**src/rtl/expr_eval_sched.sv**
```systemverilog
// Round-robin scheduler that time-shares one expression datapath among NREQ requesters.
// Optional response parity is enabled by defining EXPR_SCHED_PARITY_EN.
module expr_eval_sched #(
  parameter int NREQ = 2,
  parameter int LAT  = 1,
  localparam int IDW = $clog2(NREQ)
) (
  input  logic              clk,
  input  logic              rst_n,
  input  logic [NREQ-1:0]   req_valid,
  output logic [NREQ-1:0]   req_ready,
  input  logic [NREQ*30-1:0] req_a,
  input  logic [NREQ*30-1:0] req_b,
  output logic [29:0]       dp_a,
  output logic [29:0]       dp_b,
  output logic              dp_valid,
  input  logic [89:0]       dp_y,
  output logic              rsp_valid,
  input  logic              rsp_ready,
  output logic [IDW-1:0]    rsp_id,
  output logic [89:0]       rsp_y,
  output logic              rsp_par
);

  typedef enum logic [1:0] {IDLE, DRIVE, RESP} state_t;

  state_t         state_q;
  logic [IDW-1:0] last_q;
  logic [IDW-1:0] curId_q;
  logic [3:0]     cnt_q;
  logic [29:0]    dpA_q;
  logic [29:0]    dpB_q;
  logic           dpValid_q;
  logic           rspValid_q;
  logic [IDW-1:0] rspId_q;
  logic [89:0]    rspY_q;

  logic [IDW-1:0] grantIdx;
  logic           grantHit;
  logic           accept;

  // First valid requester strictly after the last one served, wrapping around.
  always_comb begin
    int idx;
    idx      = 0;
    grantIdx = '0;
    grantHit = 1'b0;
    for (int k = 1; k <= NREQ; k++) begin
      idx = int'(last_q) + k;
      if (idx >= NREQ) idx = idx - NREQ;
      if (!grantHit && req_valid[idx]) begin
        grantHit = 1'b1;
        grantIdx = IDW'(idx);
      end
    end
  end

  assign req_ready = (state_q == IDLE && grantHit)
                   ? ({{(NREQ-1){1'b0}}, 1'b1} << grantIdx) : '0;
  assign accept    = |(req_valid & req_ready);

`ifdef EXPR_SCHED_PARITY_EN
  logic rspPar_q;
`endif

  always_ff @(posedge clk) begin
    if (!rst_n) begin
      state_q    <= IDLE;
      last_q     <= IDW'(NREQ - 1);
      curId_q    <= '0;
      cnt_q      <= '0;
      dpA_q      <= '0;
      dpB_q      <= '0;
      dpValid_q  <= 1'b0;
      rspValid_q <= 1'b0;
      rspId_q    <= '0;
      rspY_q     <= '0;
`ifdef EXPR_SCHED_PARITY_EN
      rspPar_q   <= 1'b0;
`endif
    end else begin
      case (state_q)
        IDLE: begin
          if (accept) begin
            dpA_q     <= req_a[30*grantIdx +: 30];
            dpB_q     <= req_b[30*grantIdx +: 30];
            curId_q   <= grantIdx;
            last_q    <= grantIdx;
            cnt_q     <= 4'(LAT - 1);
            dpValid_q <= 1'b1;
            state_q   <= DRIVE;
          end
        end
        DRIVE: begin
          // Operands stay put for LAT cycles so the datapath output has settled.
          if (cnt_q != 4'd0) begin
            cnt_q <= cnt_q - 4'd1;
          end else begin
            rspY_q     <= dp_y;
            rspId_q    <= curId_q;
            rspValid_q <= 1'b1;
            dpValid_q  <= 1'b0;
            state_q    <= RESP;
`ifdef EXPR_SCHED_PARITY_EN
            rspPar_q   <= ^dp_y;
`endif
          end
        end
        RESP: begin
          if (rsp_ready) begin
            rspValid_q <= 1'b0;
            state_q    <= IDLE;
`ifdef EXPR_SCHED_PARITY_EN
            rspPar_q   <= 1'b0;
`endif
          end
        end
        default: state_q <= IDLE;
      endcase
    end
  end

  assign dp_a      = dpA_q;
  assign dp_b      = dpB_q;
  assign dp_valid  = dpValid_q;
  assign rsp_valid = rspValid_q;
  assign rsp_id    = rspId_q;
  assign rsp_y     = rspY_q;

`ifdef EXPR_SCHED_PARITY_EN
  assign rsp_par = rspPar_q;
`else
  assign rsp_par = 1'b0;
`endif

endmodule

```
**config.mk**
```make
export PLATFORM = asap7
export DESIGN_NAME = expr_eval_sched
export DESIGN_NICKNAME = d
export VERILOG_FILES = /design/src/rtl/expr_eval_sched.sv
export SDC_FILE = /design/constraint.sdc
export NUM_CORES = 1
export LEC_CHECK = 0
export ABC_AREA = 1
export BUFFER_PORTS_ARGS = -buffer_cell BUFx2_ASAP7_75t_R
export CAP_MARGIN = 0
export CORE_UTILIZATION = 51
export CORNER = TC
export DETAILED_ROUTE_END_ITERATION = 16
export GPL_TIMING_DRIVEN = 0
export PLACE_DENSITY = 0.93
export SYNTH_ARGS = -nofsm -noshare
export SYNTH_HDL_FRONTEND = slang
export SYNTH_SLANG_ARGS = --single-unit
```
**constraint.sdc**
```tcl
# times in ps, capacitances in fF
create_clock -name clk -period 260 [get_ports clk]
set_input_delay 39 -clock clk [delete_from_list [all_inputs] [get_ports clk]]
set_output_delay 39 -clock clk [all_outputs]
set_load 3 [all_outputs]
```
## Word level (Yosys, flattened, before mapping)

Cells that the tools add are included.
Widths: inputs -> output; s select.

| operators by class | value |
|---|---|
| add/sub/neg operators | 5 |
| multiply operators | 1 |
| magnitude comparators | 4 |
| equal/unequal tests | 6 |
| shifts and indexed selects | 3 |
| muxes and demuxes | 26 |
| bitwise operators | 2 |
| reductions and logical operators | 14 |

Operators with widths:

| operator | count |
|---|---|
| $shiftx 60x7->30 | 2 |
| $lt 32x3->1 const B | 2 |
| $mux 32 | 2 |
| $mux 1 | 14 |
| $reduce_and 3->1 | 4 |
| $mux 2 | 4 |
| $mux 4 | 2 |
| $ne 2x2->1 const B | 4 |
| $pmux 4 s2 | 1 |
| $pmux 2 s3 | 1 |
| $mul 4x1->5 const A | 1 |
| $pmux 1 s2 | 2 |
| $reduce_and 2->1 | 2 |
| $reduce_bool 2->1 | 2 |
| $reduce_bool 4->1 | 1 |
| $sub 3x2->4 const B | 1 |
| $sub 4x1->4 const B | 1 |
| $add 1x2->3 const B | 1 |
| $ge 3x2->1 const B | 1 |
| $sub 2x2->3 const B | 1 |
| $add 1x1->2 const B | 1 |
| $and 2x2->2 | 1 |
| $eq 2x1->1 const B | 1 |
| $eq 2x2->1 const B | 1 |
| 7 further kinds | 8 |

| storage, ports and cells | value |
|---|---|
| register bits | 161 |
| input port bits | 215 |
| output and inout port bits | 156 |
| word-level logic and storage cells | 71 |

## Depth between registers and ports, before layout

Gate-level depths: netlist of the first run.

| logic depth | value |
|---|---|
| word-level depth | 16 |
| mapped depth | 8 |
| gate-level depth less buffers | 6 |

## Worst setup path before layout of the first run

No wires, ideal clock.

| timing | value |
|---|---|
| path type | flip-flop to flip-flop |
| start | register cnt_q[1] |
| end | register rspY_q[36], in the netlist rsp_y[36] |
| setup time | 20.9 ps |
| arrival time | 210.5 ps |
| required time | 239.1 ps |
| path slack | 28.7 ps |
| stages on the path, launching flop included | 8 |
| path buffers | 2 |
| period minus slack after synthesis | 231.3 ps |
| path through | DFFHQNx1 -> NAND2x2 -> NOR2x1 -> NAND2x2 -> BUFx6f -> BUFx6f -> OAI21x1 -> AOI21x1 |

| between the ends | value |
|---|---|
| longest elaborated chain between the ends | 3 |

Ends and longest elaborated chain:

| what | line | text |
|---|---|---|
| start, declared | 30 | `logic [3:0] cnt_q;` |
| start signal, assigned | 89 | `cnt_q <= 4'(LAT - 1);` |
| start signal, assigned | 97 | `cnt_q <= cnt_q - 4'd1;` |
| $reduce_bool 4->1 | 96 | `if (cnt_q != 4'd0) begin` |
| $not 1->1 (no source line) | n/a |  |
| $reduce_and 2->1 (no source line) | n/a |  |
| end signal, assigned | 99 | `rspY_q <= dp_y;` |
| end, declared | 36 | `logic [89:0] rspY_q;` |

No other way between the ends.
A chain may end at the register's enable or synchronous reset.

## Worst setup path after layout of the first run

| timing | value |
|---|---|
| start | register last_q |
| end | output port req_ready[1] |

| between the ends | value |
|---|---|
| longest elaborated chain between the ends | 12 |
| elaborated cells between the ends (all ways) | 23 |
| those cells by class | add/sub: 4; order compare: 2; shift: 1; mux: 13; reduce/logical: 3 |

Ends and longest elaborated chain:

| what | line | text |
|---|---|---|
| start, declared | 28 | `logic [IDW-1:0] last_q;` |
| start signal, assigned | 69 | `last_q <= IDW'(NREQ - 1);` |
| start signal, assigned | 88 | `last_q <= grantIdx;` |
| parallel branches: the longest is 11 deep, another holds $sub 3x2->4 | n/a |  |
| $mux 2 * | 59 | `? ({{(NREQ-1){1'b0}}, 1'b1} << grantIdx) : '0;` |
| end, declared | 11 | `output logic [NREQ-1:0] req_ready,` |

Every way passes the cells marked *. The select of a mux whose other input is x is not followed.

==> results of run 1 <==
==> registers in the layout, summed over array words and instances (netlist names) <==
signal	count
dp_a	30
state_q	2
cnt_q	4
dp_valid	1
dp_b	30
rsp_id	1
rsp_valid	1
curId_q	1
rsp_y	90
last_q	1
==> power by group <==
part           internal [W]  total [W]  leakage [nW]  switching [W]
Sequential         0.000916   0.000990          36.1      0.0000738
Combinational      0.000419    0.00101           113       0.000591
Clock              0.000334   0.000738          8.53       0.000404
Total               0.00167    0.00274           158        0.00107
==> cell families (layout without fill, tap and decap cells) <==
logic type	count (synthesis)	after routing	synth area share, %
compound gates	376	376	35.28
buf+inv	359	1073	15.90
flops	161	161	37.80
other cells	1	1	0.03522
simple gates	150	150	10.99
==> repair_timing <==
action,4_1_cts,5_1_grt
endpoints found under the setup margin,2,10
gates resized for setup,10,2
endpoints found under the hold margin,152,0
setup buffers,12,1
pin swaps,4,0
hold buffers,302,0
==> stage by stage <==
stage,std cells,instance area (sq um)
after floorplan,1047,124.2
after global placement,1528,154.3
after detailed placement,1528,154.3
after CTS,1874,185.8
after global routing,1875,186.0
final,1875,186.0
==> Yosys cell counts (all sizes together) <==
| master | instances |
|---|---|
| OAI21 | 153 |
| AO21 | 1 |
| AND3 | 1 |
| AOI21 | 221 |
| NAND2 | 73 |
| NAND3 | 4 |
| BUF | 72 |
| OR2 | 1 |
| AND2 | 2 |
| OA21 | 1 |
| INV | 287 |
| TIELO | 1 |
| OR3 | 2 |
| DFFHQN | 161 |
| NOR2 | 67 |
==> layer usage <==
layer	global-route usage, %	wire (microns)	vias up	part of all wire, %
M3	34.26	2009	799	53
M2	27.69	1111	6054	29
M5	5.119	254	2	6.7
M4	5.075	397	279	11
M6	0	0	2	0
M1	-	-	4576	-
M7	0	2	-	0.053
==> critical path: stages (launching register included) <==
cell	delay (ps)
DFFHQNx1	64
OAI21x1	31
BUFx3	26
INVx1	12
NAND2x2	14
INVx2	9
BUFx6f	18
==> area by class of cell <==
cell class | count | area [sq um]
Clock buffer | 17 | 3.368
Fill cell | 883 | 53.39
Tie cell | 1 | 0.04374
Buffer | 72 | 7.377
Sequential cell | 161 | 46.95
Multi-Input combinational cell | 526 | 57.58
Tap cell | 114 | 3.324
Timing Repair Buffer | 682 | 50.11
Clock inverter | 15 | 4.622
Inverter | 287 | 12.58
==> path summary, 6_finish.rpt <==
path	startpoint	to	slack [ps]	cells past startpoint
min reg2reg	rsp_y[40]$_SDFFE_PN0P_	rsp_y[40]$_SDFFE_PN0P_	53	1
min	dp_y[17]	rsp_y[17]$_SDFFE_PN0P_	5	5
max reg2reg	cnt_q[0]$_SDFFE_PN0P_	rsp_y[87]$_SDFFE_PN0P_	5	7
max	last_q$_SDFFE_PN1P_	req_ready[1]	-41	6
==> results by group, run 1 <==
Finish
  – Most common cell after layout, fill and taps aside: BUFx2
  – Most frequent cells in the layout: BUFx2 (696), INVx1 (285), AOI21x1 (221)
  – Antenna fix cells: 0
  – Nets: about 2000
  – Layout cell share with drive strength beyond 1: around 45%
  – Final core utilization: 77.69%
  – Layout area overhead: 49.73%

Power
  – Total Power: ~0.0027 W
  – Leak: 158.0 nW
  – Worst vdd ir: approximately 6.6 mV
  – Pwr/cell area: approximately 15000 nW/um^2

Critical path
  – Critical Path Sink Type: output port
  – CP arrival: between 200 and 300 ps
  – CP required: approximately 220 ps
  – Worst setup SP type: flip-flop
  – Setup CP Type: flip-flop to output port
  – Crit Path Max Fanout: 3

STA
  – Setup TNS: -80.98 ps
  – Minimum clock period: roughly 300 ps
  – Unrepaired setup endpoints after global routing: yes
  – Final Max Slew Viols: 0
  – Layout Skew: roughly 6.1 ps
  – Max-Slew Margin vs Limit: between 70 and 80%
  – FMAX: around 3300 MHz
  – Final Hold Vio Count: 0
  – Final worst slack: -41.02 ps
  – Period utilisation layout: 115.8%
  – Final Setup Violations: 2
  – Hold WS: ~4.6 ps
  – Slew at the pin closest to its max-slew limit: just under 80 ps

Drt
  – Detail Route Antenna Nets: 0
  – Drt first pass iters: 4
  – Initial DRC Count: between 150 and 200
  – Final WL: approximately 3.8 mm
  – Vias per cell: ~6.2
  – DR vias: 11710
  – Remaining DRCs: 0
  – Wire length per cell: slightly above 2 microns

Run status
  – Failing checks: setup timing
  – Status: finished with violations

Synthesis
  – Sequential area share after synthesis: a little under two fifths
  – YS warnings: 1
  – Syn nets: 1262
  – Post-synth top area share: between 30% and 40%
  – Netlist Area Pre-Place: 124.2 sq um
  – Synth cell types: 23
  – Mean Syn Cell Area: between 0.1 and 0.15 sq um
  – Post-Syn Instances: approximately 1000
  – Flops & latches, synth: ~160
  – Cell taking the most area after synthesis: DFFHQNx1
  – Top post-synthesis cells by area: DFFHQNx1 (38%), AOI21x1 (21%), OAI21x1 (14%), INVx1 (10%), NAND2x1 (4.9%)

Floorplan
  – Core Region: around 240 sq um
  – Die Span Y: approximately 18 microns
  – Die Span X: 17.60 microns
  – Rows: 57
  – Top Ports: approximately 370
  – Initial Utilization: 51.89%
  – Die footprint: roughly 310 sq um

Global routing
  – First-pass GRT wire length: 5.884 mm
  – Largest net degree at the start of global routing: 22
  – Total GRT Usage: between 10% and 20%
  – Vias in the first global route: around 12000
  – Global route total overflow: 0

Place
  – Port bufs: 367
  – Post-DP HPWL: around 2.5 mm
  – Routability congestion estimate from global placement: around 0.6
  – Pre-CTS setup slack: -1.378 ps

Min path
  – Hold Path Class: input port to flip-flop

Clock network
  – H-tree levels: 4
  – Inserted Clock Buffers: 17
  – CTS tree: built
  – # clock sinks: 161
  – Max Buffers Root-to-Sink: 2
  – Clk slew on worst S/H paths: approximately 22 ps
  – Root Buffer: BUFx4
  – Clock insertion delay at the later pin of the skew report: 86 ps

Flow run
  – Max-cap violations: 0
(Power assumes the default switching activity.)
==> run 2, diff against run 1 <==
Settings changed: SETUP_SLACK_MARGIN set to 15.0.
Clock period 260 ps to 340 ps, I/O delays scaled along.
==> run 2 against run 1 <==
Net effect:
- the flow now finishes without violations
- worst setup slack improved by 67 ps
- register-to-register slack improved by 77 ps
- clock skew is 0.25 ps lower
- routed wire length shrank 9.2%
- sequential power shrank 24%
==> results by group, run 2 (synthesized netlist as in run 1, its figures left out) <==
Finish
  – Number of flip-flops in the largest register: 90 (unchanged)
  – Fillers: 1046 (+18%)
  – Most frequent cells in the layout: BUFx2 (542), INVx1 (285), AOI21x1 (221)
  – Layout cell share with drive strength beyond 1: 40.09% (-5.2 points)
  – Final core utilization: 73.04% (-4.7 points)
  – Antenna fix cells: 0 (unchanged)
  – Layout area overhead: 40.76%
  – Final instance area: 174.8 sq um (-6.0%)
  – Nets: 1811 (-7.7%)
  – Most common cell after layout, fill and taps aside: BUFx2

Critical path
  – Setup CP Type: flip-flop to output port
  – Worst reg2reg path endpoint: rsp_y[3]$_SDFFE_PN0P_
  – CP arrival: 263 ps (about the same)
  – Worst r2r path cells: 7 (unchanged)
  – Bufs and invs on worst path: 4 (unchanged)
  – Crit Path Max Fanout: 4 (+1)
  – Worst setup SP type: flip-flop
  – Most used cell, CP: BUFx6f
  – Worst reg2reg setup slack: 82 ps (+77 ps)
  – Reg2Reg Launch Point: cnt_q[0]$_SDFFE_PN0P_
  – Critical-path top delay cell: DFFHQNx1
  – Critical-path cell list: NAND2x1 > NOR2x1 > BUFx6f > BUFx6f > NAND2x2 > INVx2 > BUFx6f
  – CP top delay family: buffers and inverters
  – CP required: 289 ps (+68 ps)
  – Critical Path Sink Type: output port
  – Critical path's largest stage delay: 58 ps (-6 ps)
  – Worst Setup SP: state_q[1]$_SDFFE_PN0P_

STA
  – Slew at the pin closest to its max-slew limit: 74.11 ps (-4.360 ps)
  – Final Hold Vio Count: 0 (unchanged)
  – Layout Skew: 5.893 ps (-0.2536 ps)
  – Setup TNS: 0 ps (+80.98 ps)
  – Final Max Slew Viols: 0 (unchanged)
  – Unrepaired setup endpoints after global routing: yes
  – Max-Slew Margin vs Limit: 76.84% (+1.4 points)
  – Final worst slack: 25.71 ps (+66.73 ps)
  – Minimum clock period: between 300 and 400 ps
  – FMAX: 3182 MHz
  – Final Setup Violations: 0 (-2)
  – Period utilisation layout: slightly above 90%

Place
  – Placed Area: 154.3 sq um (unchanged)
  – Post-DP HPWL: 2.466 mm (unchanged)
  – Pre-CTS setup slack: 66.62 ps (+68.00 ps)
  – Port bufs: 367 (unchanged)
  – Routability congestion estimate from global placement: 0.5924 (unchanged)

Floorplan
  – Die Span Y: 17.60 microns (unchanged)
  – Top Ports: 371 (unchanged)
  – Core Region: 239.3 sq um (unchanged)
  – Rows: 57 (unchanged)
  – Die footprint: 309.9 sq um (unchanged)
  – Initial Utilization: 51.89% (unchanged)
  – Die Span X: 17.60 microns (unchanged)

Global routing
  – Vias in the first global route: 10780 (-11%)
  – Total GRT Usage: 12.95% (-2.0 points)
  – Global route total overflow: 0 (unchanged)
  – Largest net degree at the start of global routing: 22 (unchanged)
  – First-pass GRT wire length: 5.132 mm (-13%)

Clock network
  – # clock sinks: 161 (unchanged)
  – Root Buffer: BUFx4
  – Max Buffers Root-to-Sink: 2 (unchanged)
  – Clock insertion delay at the later pin of the skew report: 85 ps (about the same)
  – Inserted Clock Buffers: 17 (unchanged)
  – H-tree levels: 4 (unchanged)
  – Clk slew on worst S/H paths: 20 ps (-2 ps)
  – CTS tree: built

Drt
  – DRT M2 WL: 1.023 mm (-7.9%)
  – DR vias: 10810 (-7.7%)
  – Remaining DRCs: 0 (unchanged)
  – Wire length on M4: 403 microns (+1.5%)
  – Initial DRC Count: 171 (+3.0%)
  – Wire length on M3: 1.721 mm (-14%)
  – Detail Route Antenna Nets: 0 (unchanged)
  – Final WL: 3.430 mm (-9.2%)
  – Drt first pass iters: 4 (unchanged)
  – Vias per cell: 6.272 (+0.41%)
  – Wire length per cell: 1.991 microns (-1.1%)

Min path
  – HP Start: req_a[15]
  – WHS Endpoint: dp_a[15]$_SDFFE_PN0P_
  – WHS Path Cells: 5 (unchanged)
  – Hold Path Class: input port to flip-flop

Run status
  – Status: completed

Flow run
  – Max-cap violations: 0 (unchanged)

Power
  – Leak: 146.2 nW (-7.5%)
  – Worst vdd ir: 4.983 mV (-25%)
  – Total Power: 0.002040 W (-25%)
  – Pwr/cell area: 11670 nW/um^2 (-21%)
[run 2: cell count changes in the layout (fill, tap and decap cells not counted), sizes merged]
cell	previous run	this run
BUF	771	619
[run 2: metrics by stage]
stage	cells	hold slack [ps]
final	1723	1.979
after global routing	1723	0.03982
after CTS	1678	0.01663
after detailed placement	1528	52.75
after global placement	1528	52.28
after floorplan	1047	51.32
[run 2: how the worst max path moves through the flow]
stage / cells after the start / to
CTS: 6 / req_ready[0]
detailed placement: 6 / req_ready[0]
floorplan: 5 / req_ready[0]
finish: 7 / req_ready[1]
global placement: 6 / req_ready[0]
global route: 7 / req_ready[1]
[run 2: worst min-delay path, cell delays in order]
cell	delay, ps
BUFx2	15
INVx1	8
AOI21x1	8
OAI21x1	12
AOI21x1	9
[run 2: routing by layer]
metal	share of wire, %	track usage [%]
M6	0	0
M7	0.029	0
M4	12	5.075
M3	50	27.48
M2	30	25.08
M5	8.1	5.608
[run 2: layout make-up]
cell class,instances,area [sq um],share of cell area (%)
multi-input cells,526,57.52,32.90
flip-flops and latches,161,46.95,26.86
repair buffers,530,39.09,22.36
inverters,287,12.58,7.198
plain buffers,72,7.319,4.187
clock inverters,15,4.622,2.644
clock buffers,17,3.368,1.927
well taps,114,3.324,1.902
tie cells,1,0.04374,0.02502
[run 2: timing repair]
item	4_1_cts	5_1_grt
resized for setup	4	4
hold buffers	109	37
setup endpoints to repair	2	2
pin swaps	3	2
endpoints found under the hold margin	92	37
cloned	0	0
setup buffers	9	8
[run 2: report_power, final]
part           switching, W  internal (W)  leakage, nW
sequential        0.0000559      0.000700         36.1
combinational      0.000434      0.000286          102
clock              0.000309      0.000255         8.53
==> run 3, diff against run 2 <==
Settings changed: GPL_TIMING_DRIVEN 0 to not set.
==> run 3 against run 2 <==
Net effect:
- global-route usage decreased by 1.1 points
- clock power up 3%
- critical path type unchanged
- critical path depth decreased by 2
- via count shrank 6.5%
==> results by group, run 3 (synthesized netlist as in run 1, its figures left out) <==
Run status
  – Status: completed

Global routing
  – Vias in the first global route: 9982 (-7.4%)
  – Total GRT Usage: 11.81% (-1.1 points)
  – GR Util M3: 23.72% (-3.8 points)
  – Top Usage Layer GRT: M2
  – Global route total overflow: 0 (unchanged)
  – M4 global-route usage: 4.269% (-0.81 points)
  – Largest net degree at the start of global routing: 94 (+330%)
  – First-pass GRT wire length: 4.738 mm (-7.7%)
  – Global Route M2 Usage: 23.97% (-1.1 points)

Clock network
  – Clk slew on worst S/H paths: 20 ps (about the same)
  – Clock insertion delay at the later pin of the skew report: 84 ps (-2 ps)
  – Inserted Clock Buffers: 17 (unchanged)
  – # clock sinks: 161 (unchanged)
  – Root Buffer: BUFx4
  – Max Buffers Root-to-Sink: 2 (unchanged)
  – H-tree levels: 4 (unchanged)
  – CTS resizes: 0 (-4)
  – CTS tree: built

Place
  – Routability congestion estimate from global placement: 0.5847 (-1.3%)
  – Cell count after placement: 1477 (-3.3%)
  – Placed Area: 149.8 sq um (-2.9%)
  – Post-DP HPWL: 2.191 mm (-11%)
  – Port bufs: 369 (+0.54%)

STA
  – Final Max Slew Viols: 0 (unchanged)
  – Period utilisation layout: 91.31% (-1.1 points)
  – Final Setup Violations: 0 (unchanged)
  – Setup TNS: 0 ps (unchanged)
  – FMAX: 3221 MHz (+1.2%)
  – Minimum clock period: 310.5 ps (-3.825 ps)
  – Max-Slew Margin vs Limit: 1.901% (-75 points)
  – Layout Skew: 5.423 ps (-0.4703 ps)
  – Slew at the pin closest to its max-slew limit: 313.9 ps (+239.8 ps)
  – Final Hold Vio Count: 0 (unchanged)
  – Unrepaired setup endpoints after global routing: no

Finish
  – Number of flip-flops in the largest register: 90 (unchanged)
  – Nets: 1693 (-6.5%)
  – Reg area: 46.95 sq um (unchanged)
  – Most frequent cells in the layout: BUFx2 (461), INVx1 (284), AOI21x1 (221)
  – Most common cell after layout, fill and taps aside: BUFx2
  – Final core utilization: 68.52% (-4.5 points)
  – Layout cell share with drive strength beyond 1: 35.35% (-4.7 points)
  – Final instance area: 164.0 sq um (-6.2%)
  – Final cell count without fillers: 1605 (-6.8%)
  – Fillers: 1110 (+6.1%)
  – Layout area overhead: 32.05%
  – Multi-input logic area: 57.46 sq um (-0.10%)
  – Antenna fix cells: 0 (unchanged)

Floorplan
  – Core Region: 239.3 sq um (unchanged)
  – Rows: 57 (unchanged)
  – Top Ports: 371 (unchanged)
  – Die Span X: 17.60 microns (unchanged)
  – Initial Utilization: 51.89% (unchanged)
  – Die footprint: 309.9 sq um (unchanged)
  – Die Span Y: 17.60 microns (unchanged)

Drt
  – Detail Route Antenna Nets: 0 (unchanged)
  – Drt first pass iters: 4 (unchanged)
  – Vias per cell: 6.293 (+0.33%)
  – Final WL: 3.034 mm (-12%)
  – Remaining DRCs: 0 (unchanged)
  – Wire length per cell: 1.890 microns (-5.0%)
  – DR vias: 10100 (-6.5%)
  – Initial DRC Count: 216 (+26%)

Critical path
  – CP required: 289 ps (about the same)
  – Most used cell, CP: NAND2x1
  – Critical-path cell list: NAND2x1 > NOR2x1 > NAND2x1 > INVx2 > BUFx2
  – Worst reg2reg setup slack: 46 ps (-37 ps)
  – Reg2Reg Launch Point: cnt_q[0]$_SDFFE_PN0P_
  – Critical-path top delay cell: DFFHQNx1
  – Critical Path Sink Type: output port
  – Worst setup SP type: flip-flop
  – Crit Path Max Fanout: 5 (+1)
  – Worst r2r path cells: 6 (-1)
  – Critical path's largest stage delay: 61 ps (+3 ps)
  – Setup CP Type: flip-flop to output port
  – CP arrival: 259 ps (-4 ps)
  – Worst Setup SP: state_q[0]$_SDFFE_PN0P_
  – Worst reg2reg path endpoint: rsp_y[76]$_SDFFE_PN0P_

Power
  – Net Switching: 0.0007358 W (-7.9%)
  – Sw frac: 36.94% (-2.2 points)
  – Leak: 135.0 nW (-7.6%)
  – Clock group share of total power: 29.1% (+1.4 points)
  – Pwr/cell area: 12140 nW/um^2 (+4.1%)
  – Flop pwr share: 38.0% (+0.9 points)
  – Cell-internal power: 0.001256 W (+1.2%)
  – Combinational power share: 32.9% (-2.4 points)
  – Worst vdd ir: 5.724 mV (+15%)

Min path
  – HP Start: dp_y[56]
  – WHS Path Cells: 4 (-1)
  – WHS Endpoint: rsp_y[56]$_SDFFE_PN0P_
  – Hold Path Class: input port to flip-flop

Flow run
  – Max-cap violations: 0 (unchanged)
-- run 3: changes by cell type in the layout (fill, tap and decap cells not counted), sizes merged --
cell,change
BUF,-115
CKINVDC,-6
INV,+3
-- run 3: layout make-up --
type	count	share of cell area (%)
repair buffers	484	22.23
well taps	114	2.027
inverters	287	7.699
clock inverters	12	1.645
clock buffers	20	2.712
tie cells	1	0.02667
multi-input cells	526	35.04
flip-flops and latches	161	28.63
-- run 3: per-stage QoR --
step	power, W	hold WS (ps)	setup slack, ps
after global routing	0.002041	0.1699	14.70
after CTS	0.001986	0.7756	17.16
after detailed placement	0.001403	53.09	70.75
after floorplan	0.001249	51.32	98.72
after global placement	0.001394	52.59	76.68
final	0.001992	3.464	29.54
-- run 3: power by group through the flow --
stage	Sequential, W	Clock [W]	Combinational [W]
3_5_place_dp	0.000778	0	0.000625
6_report	0.000758	0.000579	0.000656
4_1_cts	0.000757	0.000584	0.000646
5_1_grt	0.000761	0.000599	0.000680
3_3_place_gp	0.000776	0	0.000617
2_1_floorplan	0.000771	0	0.000478
-- run 3: routing by layer --
layer  wire, microns  up-vias
M3              1433      746
M7                 0        -
M5               291        0
M6                 0        0
M1                 -     4036
M2               950     5045
M4               359      273
-- run 3: repair_timing --
item                                    in CTS  in global routing
hold buffers                                91                  3
endpoints found under the setup margin       1                  2
setup buffers                                1                  1
pin swaps                                    0                  0
hold endpoints to repair                    92                  3
-- run 3: worst max path at each step --
| stage | endpoint | slack [ps] | depth (start not counted) |
|---|---|---|---|
| 2_1_floorplan | req_ready[0] | 99 | 5 |
| 3_3_place_gp | rsp_y[15]$_SDFFE_PN0P_ | 77 | 6 |
| 3_5_place_dp | rsp_y[17]$_SDFFE_PN0P_ | 71 | 6 |
| 4_1_cts | req_ready[1] | 17 | 5 |
| 5_1_grt | req_ready[1] | 15 | 5 |
| 6_report | req_ready[1] | 30 | 5 |
-- run 3: worst max-delay path: cells and delay by family, from the launching register on --
family	cells	cell delay [ps]
buffers and inverters	2	38
flip-flops	1	61
AND/OR/NAND/NOR	3	75
